==> src/rtl/fetch_unit_pkg.sv <==
// Shared encodings for the fetch stage and the controller:
// next-PC select codes and fetch FSM states.
package fetch_unit_pkg;

    typedef enum logic [1:0] {
        NPC_PLUS4  = 2'b00,
        NPC_BRANCH = 2'b01,
        NPC_JUMP   = 2'b10,
        NPC_JREG   = 2'b11
    } npc_op_e;

    typedef enum logic [1:0] {
        S_IDLE  = 2'b00,
        S_FETCH = 2'b01,
        S_WAIT  = 2'b10,
        S_HOLD  = 2'b11
    } fetch_state_e;

    localparam logic [31:0] JREG_MASK = 32'hFFFF_FFFC;

endpackage

==> src/rtl/fetch_unit_npc_calc.sv <==
// Combinational next-PC: pc+4, branch, jump, jump-register.
// Ports: pc, npc_op, imm16, jaddr26, rs_data in; pc_plus4, next_pc out.
module npc_calc
    import fetch_unit_pkg::*;
(
    input  logic [31:0] pc,
    input  npc_op_e     npc_op,
    input  logic [15:0] imm16,
    input  logic [25:0] jaddr26,
    input  logic [31:0] rs_data,
    output logic [31:0] pc_plus4,
    output logic [31:0] next_pc
);

    logic [31:0] br_off;

    assign pc_plus4 = pc + 32'd4;
    assign br_off   = {{14{imm16[15]}}, imm16, 2'b00};

    always_comb begin
        next_pc = pc_plus4;
        unique case (npc_op)
            NPC_PLUS4:  next_pc = pc_plus4;
            NPC_BRANCH: next_pc = pc_plus4 + br_off;
            NPC_JUMP:   next_pc = {pc_plus4[31:28], jaddr26, 2'b00};
            NPC_JREG:   next_pc = rs_data & JREG_MASK;
            default:    next_pc = pc_plus4;
        endcase
    end

endmodule

==> src/rtl/fetch_unit.sv <==
// Instruction fetch stage: one outstanding req/gnt/rvalid fetch,
// holds inst until commit, then advances pc via npc_calc.
// Ports: clk, rstn, npc_op/imm16/jaddr26/rs_data/commit from control;
// imem_req/addr/gnt/rvalid/rdata to memory; inst/inst_valid/pc/pc_plus4 out.
module fetch_unit
    import fetch_unit_pkg::*;
#(
    parameter logic [31:0] RESET_PC = 32'h0000_0000
) (
    input  logic        clk,
    input  logic        rstn,
    input  logic [1:0]  npc_op,
    input  logic [15:0] imm16,
    input  logic [25:0] jaddr26,
    input  logic [31:0] rs_data,
    input  logic        commit,
    output logic        imem_req,
    output logic [31:0] imem_addr,
    input  logic        imem_gnt,
    input  logic        imem_rvalid,
    input  logic [31:0] imem_rdata,
    output logic [31:0] inst,
    output logic        inst_valid,
    output logic [31:0] pc,
    output logic [31:0] pc_plus4
);

    fetch_state_e state_q, state_d;
    logic [31:0]  pc_q;
    logic [31:0]  inst_q;
    logic [31:0]  next_pc;
    logic         load_inst;
    logic         advance;

    npc_calc u_npc (
        .pc       (pc_q),
        .npc_op   (npc_op_e'(npc_op)),
        .imm16    (imm16),
        .jaddr26  (jaddr26),
        .rs_data  (rs_data),
        .pc_plus4 (pc_plus4),
        .next_pc  (next_pc)
    );

    // rvalid only counts in WAIT, commit only in HOLD; anything
    // arriving in other states is dropped.
    always_comb begin
        state_d   = state_q;
        load_inst = 1'b0;
        advance   = 1'b0;
        unique case (state_q)
            S_IDLE:  state_d = S_FETCH;
            S_FETCH: if (imem_gnt) state_d = S_WAIT;
            S_WAIT: begin
                if (imem_rvalid) begin
                    load_inst = 1'b1;
                    state_d   = S_HOLD;
                end
            end
            S_HOLD: begin
                if (commit) begin
                    advance = 1'b1;
                    state_d = S_FETCH;
                end
            end
            default: state_d = S_IDLE;
        endcase
    end

    always_ff @(posedge clk or negedge rstn) begin
        if (!rstn) begin
            state_q <= S_IDLE;
        end else begin
            state_q <= state_d;
        end
    end

    always_ff @(posedge clk or negedge rstn) begin
        if (!rstn) begin
            pc_q   <= RESET_PC;
            inst_q <= 32'h0;
        end else begin
            if (advance)   pc_q   <= next_pc;
            if (load_inst) inst_q <= imem_rdata;
        end
    end

    assign imem_req   = (state_q == S_FETCH);
    assign imem_addr  = pc_q;
    assign inst       = inst_q;
    assign inst_valid = (state_q == S_HOLD);
    assign pc         = pc_q;

endmodule

==> config.mk <==
export PLATFORM = asap7
export DESIGN_NAME = fetch_unit
export DESIGN_NICKNAME = d
export VERILOG_FILES = /design/src/rtl/fetch_unit_pkg.sv /design/src/rtl/fetch_unit_npc_calc.sv /design/src/rtl/fetch_unit.sv
export SDC_FILE = /design/constraint.sdc
export NUM_CORES = 1
export LEC_CHECK = 0
export BUFFER_PORTS_ARGS = -buffer_cell BUFx4_ASAP7_75t_R
export CORE_MARGIN = 2
export CORE_UTILIZATION = 59
export CORNER = WC
export DETAILED_ROUTE_END_ITERATION = 8
export PLACE_DENSITY_LB_ADDON = 0.12
export SLEW_MARGIN = 15
export SYNTH_ARGS = -nofsm -noshare
export SYNTH_HDL_FRONTEND = slang
export SYNTH_SLANG_ARGS = --single-unit
==> constraint.sdc <==
# times in ps, capacitances in fF
create_clock -name clk -period 2040 [get_ports clk]
set_input_delay 510 -clock clk [delete_from_list [all_inputs] [get_ports clk]]
set_output_delay 510 -clock clk [all_outputs]
set_load 3 [all_outputs]
==> out/results.ini, run 1 <==
[logic_synthesis]
synth_cells = 927
ys_warn_count = 1
synth.ff_latch_count = 64
async_reset_ff_share_pct = 100
syn_avg_cell_area_um2 = 0.118
synthesis.area_um2 = 110
yosysUniqueCellTypes = 45
synth_flop_cell = DFFASRHQNx1
ys_seq_area_share_pct = 22.1

[floorplanning]
start_util_pct = 61.1
ios = 243
die_h_um = 17.6
die-area_um2 = 311
die_w_um = 17.6
coreArea_um2 = 179
rows = 49

[routing]
dr.pass1.iters = 3
vias = 9530
post-route-drc-count = 0
drtAntennaViolNets = 0
wl_per_cell_um = 2.46
drt_iter0_drc = 243
avgViaCountPerCell = 7.61
routed_wl_um = 3080

[timing]
max-slew-margin-rel_pct = 21.3
setup_viol = 0
finalCriticalPeriod_ps = 1325
layout_setup_ws_ps = 715
rsz0062_at_grt = false
tns_ps = 0
min_period_over_period_pct = 65.0
hold_violations = 0
fmax_ghz = 0.755
finClkSkew_ps = 8.90
tightest_slew_ps = 252
finalMaxSlewViolations = 0

[clocking]
clk_pin_slew_ps = 39
insertion_delay_ps = 97
cts_setup_buffers = 0
cts.sinks = 64
htreeDepth = 3
cts.repair.resized = 0
postCtsHoldBufs = 0
cts_tree = built
clockBufferDepth = 2
numCtsBuffers = 9
clock-root-buffer = BUFx4

[power]
switching_power_mw = 0.161
p_int_mw = 0.196
seq_power_share_pct = 20.2
power.density_nw_per_um2 = 2670
p_leak_nw = 1370
clkPwrFrac_pct = 5.9
sw_frac_of_total_pct = 44.9
ir_drop_mv = 0.816
comb_power_share_pct = 73.9

[worst_hold_path]
hold_path_class = register to register

[place]
hpwlAfterDp_um = 2410
globalplace.congestion = 0.599
io_buffers = 234
dp_slack_ps = 788

[worst_setup_path]
critPathRequiredTime_ps = 1530
slowest_delay_ps = 154
reg2reg_slack_ps = 1116
cp.buffers_inverters = 3
cp-endpoint = pc_plus4[31]
crit_slowest_cell = DFFASRHQNx1
crit_chain = OR4x1, BUFx2, OR4x1, OR2x2, OR4x1, XNOR2x2, INVx1, BUFx4
critPathArrivalTime_ps = 815
critPathTopFamily = simple AND/OR/NAND/NOR gates
critPathLaunchType = register
worstSetupPathType = register to output port
ff2ff_path_depth = 15
cpMostUsedCell = OR4x1
reg2reg_from = imem_addr[2]$_DFFE_PN0P_
critPathLaunch = imem_addr[4]$_DFFE_PN0P_
reg2reg_to = imem_addr[27]$_DFFE_PN0P_
cp.depth = 8
cp_max_fo = 26
end_kind = output port

[final_layout]
drive_gt1_share_pct = 43.2
nets = 1263
mostFrequentLayoutCell = BUFx4
final_cell_mix = BUFx4, AO21x1, INVx1, XNOR2x2, NOR2x1
fillers = 1048
diodes = 0
area_delta_synth_final_pct = 22.3

[job]
max_cap_viol_count = 0

[global_route]
overflow = 0
grt_pass1_vias = 8607
grt_usage_pct = 11.6
grt_max_degree = 45
grt_pass1_wl_um = 4590

[outcome]
status = complete, no violations

-- stage by stage --
| step | area, um2 | util, % | hold WS [ps] | power, mW | std cells |
|---|---|---|---|---|---|
| final | 134 | 74.7 | 107 | 0.358 | 1252 |
| after global routing | 134 | 74.7 | 110 | 0.371 | 1252 |
| after CTS | 134 | 74.7 | 106 | 0.359 | 1252 |
| after detailed placement | 132 | 73.7 | 107 | 0.337 | 1236 |
| after global placement | 132 | 73.7 | 106 | 0.335 | 1236 |
| after floorplan | 113 | - | 106 | 0.273 | 995 |
-- power by group through the flow --
stage          clock, mW  combinational [mW]  sequential (mW)
5_1_grt           0.0222               0.276           0.0736
3_3_place_gp           0               0.263           0.0725
4_1_cts           0.0213               0.265           0.0720
2_1_floorplan          0               0.209           0.0638
6_report          0.0213               0.264           0.0722
3_5_place_dp           0               0.264           0.0729
-- flip-flops by register name, indices dropped and copies added, names as in the netlist --
signal / cells
inst: 32
imem_addr: 30
state_q: 2
-- worst min-delay path by stage --
stage | from | slack (ps) | cells after the start | end
6_report | inst[30]$_DFFE_PN0P_ | 107 | 2 | inst[30]$_DFFE_PN0P_
5_1_grt | inst[30]$_DFFE_PN0P_ | 110 | 2 | inst[30]$_DFFE_PN0P_
4_1_cts | inst[30]$_DFFE_PN0P_ | 106 | 2 | inst[30]$_DFFE_PN0P_
3_5_place_dp | inst[30]$_DFFE_PN0P_ | 107 | 2 | inst[30]$_DFFE_PN0P_
3_3_place_gp | inst[30]$_DFFE_PN0P_ | 106 | 2 | inst[30]$_DFFE_PN0P_
2_1_floorplan | imem_addr[4]$_DFFE_PN0P_ | 106 | 2 | imem_addr[4]$_DFFE_PN0P_
-- worst register-to-register path: stages, from the launching register on --
cell and delay, ps:
DFFASRHQNx1 152, INVx1 84, OA21x2 52, OA211x2 52
FAx1 66, AOI21x1 29, AND5x1 47, OR4x1 72
OR3x1 54, OAI22x1 32, OA21x2 57, OAI21x1 32
AO22x1 56, AO22x1 48, XOR2x2 44, AOI21x1 17
-- synthesized netlist by cell type, types with 5 or more instances --
master,instances,area [um2]
AND2x2,50,4.37
AND3x1,31,2.71
AND4x1,11,1.12
AO21x1,104,9.10
AO221x1,22,3.21
AO22x1,7,0.919
AO32x1,5,0.583
AOI211x1,7,1.22
AOI21x1,14,1.63
BUFx2,82,5.98
BUFx3,12,1.05
DFFASRHQNx1,64,24.3
INVx1,99,4.33
INVx2,6,0.350
NAND2x1,31,2.71
NAND3x1,5,0.802
NOR2x1,65,5.69
NOR3x1,12,1.92
OA211x2,17,1.98
OA21x2,51,5.21
OA22x2,6,0.875
OA31x2,6,1.31
OAI21x1,19,2.22
OR2x2,23,2.01
OR3x1,40,3.50
OR4x1,26,2.65
OR5x1,6,0.700
XNOR2x1,8,1.40
XNOR2x2,65,10.4
-- kinds of logic after synthesis --
group	Yosys count	share of synthesized area, %
flops	64	22.1
fa+ha+maj	3	0.426
compound gates	276	28.8
other cells	2	0.0798
simple gates	303	26.1
xor+xnor	76	11.2
buf+inv	203	11.2
-- layout make-up --
class / instances / area [um2] / area share (%)
tap: 98 / 2.86 / 2.13
sequential: 64 / 24.3 / 18.1
multi-input combinational: 658 / 73.0 / 54.4
timing repair buffer: 241 / 24.4 / 18.2
inverter: 105 / 4.68 / 3.49
tie: 70 / 3.06 / 2.28
clock buffer: 9 / 0.919 / 0.685
clock inverter: 7 / 0.889 / 0.664
-- per-layer routing --
layer,wire length [um],track usage (%),part of all wire (%),vias to the layer above
M4,433,5.01,14,161
M1,-,-,-,3531
M5,194,4.03,6.3,0
M6,0,0,0,0
M3,1420,23.0,46,791
M7,0,0,0,-
M2,1030,24.6,34,5047
No activity file was read; power rests on OpenSTA's default activity.
==> inputs of run 2 (changes only) <==
CORE_UTILIZATION = 50   (was 59)
clock period = 1120 ps   (was 2040 ps; I/O delays follow)
==> run 2 against run 1 <==
  * Count of clock-buffer cells in the layout unchanged
  * Via count fell by 1.6%
  * Clock skew is 1.0 ps lower
  * Critical path depth fell by 1
  * Die area rose by 14%
  * First-iteration DRC count fell by 10%
  * Cell count rose by 1.0%
  * Core utilization shrank 12 points
  * Sequential share of layout area fell by 0.11 points
  * Clock power rose by 80%
  * Largest power group unchanged
==> out/results.ini, run 2 (same netlist as run 1, synthesis figures left out) <==
[clocking]
htreeDepth = 3  ; unchanged
clk_pin_slew_ps = 40  ; about the same
clock-root-buffer = BUFx4
insertion_delay_ps = 96  ; -2 ps
numCtsBuffers = 9  ; unchanged
clockBufferDepth = 2  ; unchanged
cts_tree = built
postCtsHoldBufs = 0  ; unchanged
cts.sinks = 64  ; unchanged
cts.repair.resized = 0  ; unchanged
cts_setup_buffers = 0  ; unchanged

[floorplanning]
rows = 54  ; +10%
die-area_um2 = 354  ; +14%
die_w_um = 18.8  ; +6.7%
die_h_um = 18.8  ; +6.7%
coreArea_um2 = 215  ; +20%
ios = 243  ; unchanged
start_util_pct = 51.0  ; -10 points

[power]
ir_drop_mv = 1.54  ; +88%
finalPower_mw = 0.652  ; +82%
power.density_nw_per_um2 = 4830  ; +81%
p_leak_nw = 1400  ; +1.7%

[timing]
rsz0062_at_grt = false
min_period_over_period_pct = 92.5
finalCriticalPeriod_ps = 1036
finClkSkew_ps = 7.90  ; -1.00 ps
hold_violations = 0  ; unchanged
max-slew-margin-rel_pct = 35.3  ; +14 points
tightest_slew_ps = 207  ; -44.7 ps
setup_viol = 0  ; unchanged
fmax_ghz = 0.965
finalMaxSlewViolations = 0  ; unchanged
tns_ps = 0  ; unchanged

[worst_setup_path]
cp_max_fo = 12  ; -54%
critPathArrivalTime_ps = 756  ; -59 ps
worstSetupPathType = register to output port
reg2reg_to = imem_addr[27]$_DFFE_PN0P_
cp.buffers_inverters = 2  ; -1
cpMostUsedCell = OR4x1
crit_chain = OR4x1, OR4x1, OR2x2, OR4x1, XNOR2x2, INVx1, BUFx4
crit_slowest_cell = DFFASRHQNx1
reg2reg_from = imem_addr[2]$_DFFE_PN0P_
slowest_delay_ps = 154  ; about the same
end_kind = output port
critPathTopFamily = simple AND/OR/NAND/NOR gates
critPathLaunchType = register
critPathRequiredTime_ps = 840  ; -690 ps
reg2reg_slack_ps = 199  ; -917 ps
ff2ff_path_depth = 15  ; unchanged

[final_layout]
final_core_util_pct = 62.7  ; -12 points
nets = 1266  ; +0.24%
mostFrequentLayoutCell = BUFx4
largest_reg_flops = 32  ; unchanged
drive_gt1_share_pct = 43.5  ; +0.32 points
final_cell_mix = BUFx4, AO21x1, INVx1, XNOR2x2, NOR2x1
area_delta_synth_final_pct = 23.1
diodes = 0  ; unchanged
fillers = 1271  ; +21%
fin_cells = 1265  ; +1.0%

[global_route]
grt_pass1_vias = 8393  ; -2.5%
grt_usage_pct = 10.4  ; -1.2 points
grt_max_degree = 41  ; -8.9%
overflow = 0  ; unchanged
grt_pass1_wl_um = 4650  ; +1.2%

[place]
globalplace.congestion = 0.600  ; +0.23%
hpwlAfterDp_um = 2490  ; +3.2%
io_buffers = 234  ; unchanged
place_inst = 1247  ; +0.89%

[worst_hold_path]
holdPathEnd = inst[30]$_DFFE_PN0P_
hold_path_class = register to register
whs_path_depth = 2  ; unchanged
hold_path_startpoint = inst[30]$_DFFE_PN0P_

[job]
max_cap_viol_count = 0  ; unchanged

[outcome]
status = complete, no violations

[routing]
dr_wl_m4_um = 405  ; -6.5%
wl_m3_um = 1430  ; +0.99%
dr.pass1.iters = 4  ; +1
drt_iter0_drc = 218  ; -10%
wl_m2_um = 1140  ; +10%
vias = 9378  ; -1.6%
routed_wl_um = 3160  ; +2.5%
wl_per_cell_um = 2.50  ; +1.5%
post-route-drc-count = 0  ; unchanged
drtAntennaViolNets = 0  ; unchanged
avgViaCountPerCell = 7.41  ; -2.6%

-- run 2: cell count changes in the layout (fill, tap and decap cells not counted), sizes merged --
cell  before  now
BUF      250  253
-- run 2: layout make-up --
class / instances / area (um2) / area share, %
inverters: 105 / 4.71 / 3.49
flip-flops and latches: 64 / 24.3 / 18.0
clock buffers: 9 / 0.919 / 0.681
well taps: 108 / 3.15 / 2.34
clock inverters: 7 / 0.875 / 0.649
repair buffers: 244 / 24.9 / 18.5
multi-input cells: 658 / 73.0 / 54.1
tie cells: 70 / 3.06 / 2.27
-- run 2: worst max-delay path by stage --
| stage | startpoint | endpoint | slack [ps] | cells after the start |
|---|---|---|---|---|
| 2_1_floorplan | imm16[1] | imem_addr[13]$_DFFE_PN0P_ | 175 | 15 |
| 3_3_place_gp | imm16[0] | imem_addr[27]$_DFFE_PN0P_ | 118 | 15 |
| 3_5_place_dp | imm16[0] | imem_addr[27]$_DFFE_PN0P_ | 113 | 15 |
| 4_1_cts | imem_addr[4]$_DFFE_PN0P_ | pc_plus4[31] | 86 | 7 |
| 5_1_grt | imem_addr[2]$_DFFE_PN0P_ | pc_plus4[31] | 62 | 7 |
| 6_report | imem_addr[2]$_DFFE_PN0P_ | pc_plus4[31] | 84 | 7 |
-- run 2: worst reg2reg max path, stage by stage, from the launching register on --
cell	delay [ps]
DFFASRHQNx1	152
INVx1	82
OA21x2	51
OA211x2	52
FAx1	65
AOI21x1	28
AND5x1	47
OR4x1	71
OR3x1	54
OAI22x1	32
OA21x2	57
OAI21x1	35
AO22x1	57
AO22x1	47
XOR2x2	44
AOI21x1	17
-- run 2: routing by layer --
metal | GRT usage, % | part of all wire, % | vias to the layer above
M4 | 4.37 | 13 | 144
M2 | 22.6 | 36 | 5020
M5 | 3.45 | 5.7 | 0
M7 | 0 | 0 | -
M3 | 20.4 | 45 | 676
M1 | - | - | 3538
M6 | 0 | 0 | 0
-- run 2: power by group --
group | switching [mW] | total [mW] | internal, mW
Combinational | 0.232 | 0.482 | 0.249
Sequential | 0.0373 | 0.131 | 0.0939
Clock | 0.0240 | 0.0384 | 0.0143
Total | 0.293 | 0.652 | 0.357
-- run 2: metrics by stage --
step / setup WS, ps / hold WS [ps] / cell area [um2]
global placement: 118 / 106 / 133
detailed placement: 113 / 106 / 133
finish: 83.6 / 106 / 135
floorplan: 175 / 106 / 113
CTS: 86.1 / 106 / 134
global route: 62.4 / 112 / 135
==> inputs of run 3 (changes only) <==
PLACE_DENSITY = 0.8   (was default)
PLACE_DENSITY_LB_ADDON = default   (was 0.12)
SYNTH_HIERARCHICAL = 1   (was default)
SYNTH_MINIMUM_KEEP_SIZE = 0   (was default)
==> run 3 against run 2 <==
  * First-iteration DRC count rose by 39%
  * Largest cell class unchanged
  * Sequential share of layout area is 0.53 points higher
  * Area after synthesis increased by 0.61%
  * Via count is 5.1% higher
  * Hold slack lost 3.3 ps
  * Critical path type unchanged
  * Clock power up 7.0%
  * Synthesized cell count grew 0.32%
  * Flip-flop and latch count rose by 2
==> out/results.ini, run 3 <==
[routing]
drtAntennaViolNets = 0  ; unchanged
post-route-drc-count = 0  ; unchanged
drt_iter0_drc = 302  ; +39%
routed_wl_um = 3180  ; +0.79%
dr.pass1.iters = 4  ; unchanged
avgViaCountPerCell = 7.77  ; +4.8%
vias = 9859  ; +5.1%
wl_per_cell_um = 2.51  ; +0.47%

[timing]
fmax_ghz = 0.909  ; -5.8%
finalCriticalPeriod_ps = 1100  ; +63.9 ps
finClkSkew_ps = 6.90  ; -1.01 ps
finalMaxSlewViolations = 0  ; unchanged
tns_ps = 0  ; unchanged
max-slew-margin-rel_pct = 22.1  ; -13 points
min_period_over_period_pct = 98.2  ; +5.7 points
tightest_slew_ps = 249  ; +42.2 ps
setup_viol = 0  ; unchanged
rsz0062_at_grt = false
hold_violations = 0  ; unchanged
layout_setup_ws_ps = 19.7  ; -63.9 ps

[clocking]
htreeDepth = 3  ; unchanged
insertion_delay_ps = 93  ; -2 ps
postCtsHoldBufs = 0  ; unchanged
cts.repair.resized = 0  ; unchanged
numCtsBuffers = 9  ; unchanged
clockBufferDepth = 2  ; unchanged
cts_setup_buffers = 0  ; unchanged
clk_pin_slew_ps = 35  ; -5 ps
cts_tree = built
cts.sinks = 66  ; +3.1%
clock-root-buffer = BUFx4

[final_layout]
mostFrequentLayoutCell = BUFx4
final_cell_mix = BUFx4, INVx1, AO21x1, DFFASRHQNx1, TIEHIx1
area_delta_synth_final_pct = 22.5
diodes = 0  ; unchanged
fillers = 1192  ; -6.2%
stdcell_area_um2 = 135  ; +0.18%
nets = 1271  ; +0.39%
drive_gt1_share_pct = 48.4  ; +4.9 points

[worst_setup_path]
critPathRequiredTime_ps = 840  ; about the same
end_kind = output port
crit_chain = INVx1, BUFx2, AND3x2, AND4x1, AND5x1, AND3x1, XNOR2x2, INVx1, BUFx4
worstSetupPathType = register to output port
critPathLaunch = imem_addr[3]$_DFFE_PN0P_
critPathLaunchType = register
critPathArrivalTime_ps = 820  ; +64 ps
cpMostUsedCell = INVx1
cp_max_fo = 12  ; unchanged
ff2ff_path_depth = 18  ; +3
crit_slowest_cell = AND4x1
slowest_delay_ps = 110  ; -44 ps
reg2reg_from = imem_addr[2]$_DFFE_PN0P_

[floorplanning]
die_h_um = 18.9  ; +0.24%
rows = 54  ; unchanged
coreArea_um2 = 216  ; +0.37%
die-area_um2 = 355  ; +0.48%
die_w_um = 18.9  ; +0.24%
start_util_pct = 51.1  ; +0.12 points
ios = 243  ; unchanged

[logic_synthesis]
ys_warn_count = 33  ; +32
ys_seq_area_share_pct = 22.7  ; +0.55 points
synthesis.area_um2 = 110  ; +0.61%
synth.ff_latch_count = 66  ; +3.1%
synth_top_area_share_pct = 22.7  ; +0.55 points
syn_avg_cell_area_um2 = 0.119  ; +0.29%
synth_most_common_cell = INVx1
ys_top_cells_by_area = DFFASRHQNx1, XNOR2x2, AND4x1, AO21x1, BUFx2
synth_cells = 930  ; +0.32%
async_reset_ff_share_pct = 100  ; unchanged
synth_common_cells = INVx1, BUFx2, AO21x1
synth_flop_cell = DFFASRHQNx1
yosysUniqueCellTypes = 50  ; +11%
synth_top_cell_by_area = DFFASRHQNx1

[place]
dp_slack_ps = 8.71  ; -105 ps
hpwlAfterDp_um = 2450  ; -1.7%
dpl_cell_area_um2 = 133  ; +0.54%
globalplace.congestion = 0.565  ; -5.8%
io_buffers = 240  ; +2.6%

[job]
max_cap_viol_count = 0  ; unchanged

[global_route]
grt_usage_pct = 10.4  ; about the same
grt_pass1_vias = 8733  ; +4.1%
grt_pass1_wl_um = 4830  ; +3.9%
overflow = 0  ; unchanged
grt_max_degree = 67  ; +63%

[worst_hold_path]
hold_path_startpoint = inst[0]$_DFFE_PN0P_
hold_path_class = register to register
whs_path_depth = 2  ; unchanged

[power]
ir_drop_mv = 1.63  ; +6.1%
power.density_nw_per_um2 = 5060  ; +4.8%
p_leak_nw = 1430  ; +2.2%

[outcome]
status = complete, no violations

## run 3: changes by cell type after synthesis, sizes merged, moves of 11 or more
cell and change:
AND4 +55, NOR2 -52, OR3 -24, OR4 +20, AO221 -19, XNOR2 -19
OAI21 -11, XOR2 +11
## run 3: worst max-delay path, delay by kind of cell, from the launching register on
kind,cells,cell delay [ps]
and+or+nand+nor,4,349
buffers and inverters,4,203
DFF,1,96
xor gates and xnor gates,1,74
## run 3: final cells by class
type,count,area (um2),area share [%]
clock buffer,12,1.40,1.04
clock inverter,4,0.394,0.291
inverter,110,4.93,3.65
multi-input combinational,647,71.7,53.0
sequential,66,25.0,18.5
tap,108,3.15,2.33
tie,66,2.89,2.14
timing repair buffer,256,25.7,19.0
## run 3: path summary, 6_finish.rpt
path | end | slack [ps]
setup / recovery | pc_plus4[29] | 20
hold / removal | inst[0]$_DFFE_PN0P_ | 103
setup reg to reg | imem_addr[31]$_DFFE_PN0P_ | 98
hold reg to reg | inst[0]$_DFFE_PN0P_ | 103
max in group asynchronous | inst[12]$_DFFE_PN0P_ | 730
min in group asynchronous | inst[26]$_DFFE_PN0P_ | 207
## run 3: report_power, final
group / internal, mW / switching (mW) / total (mW)
Sequential: 0.0938 / 0.00962 / 0.104
Combinational: 0.260 / 0.278 / 0.540
Clock: 0.0195 / 0.0215 / 0.0411
## run 3: logic make-up (layout without fill, tap and decap cells)
logic type               count (synthesis)  count (layout)  share of synthesized area [%]
adder cells (fa/ha/maj)                 12              12                           1.56
flip-flops                              66              66                           22.7
XOR/XNOR                                68              68                           9.90
AND/OR/NAND/NOR                        327             327                           29.4
other                                    1              66                         0.0397
AO/OA/AOI/OAI                          240             240                           24.1
buffers and inverters                  216             382                           12.3
## run 3: routing by layer
metal	GRT usage, %	wire length (um)
M7	0	0
M2	23.6	1140
M5	3.31	145
M6	0	0
M3	19.6	1450
M4	4.36	452
## run 3: metrics by stage
stage                     util, %  instances  hold WS (ps)  total power [mW]
after floorplan                 -        995           120             0.521
after global routing         62.6       1269           105             0.709
final                        62.6       1269           103             0.684
after CTS                    62.6       1269           103             0.685
after global placement       61.8       1253           102             0.640
after detailed placement     61.8       1253           102             0.644
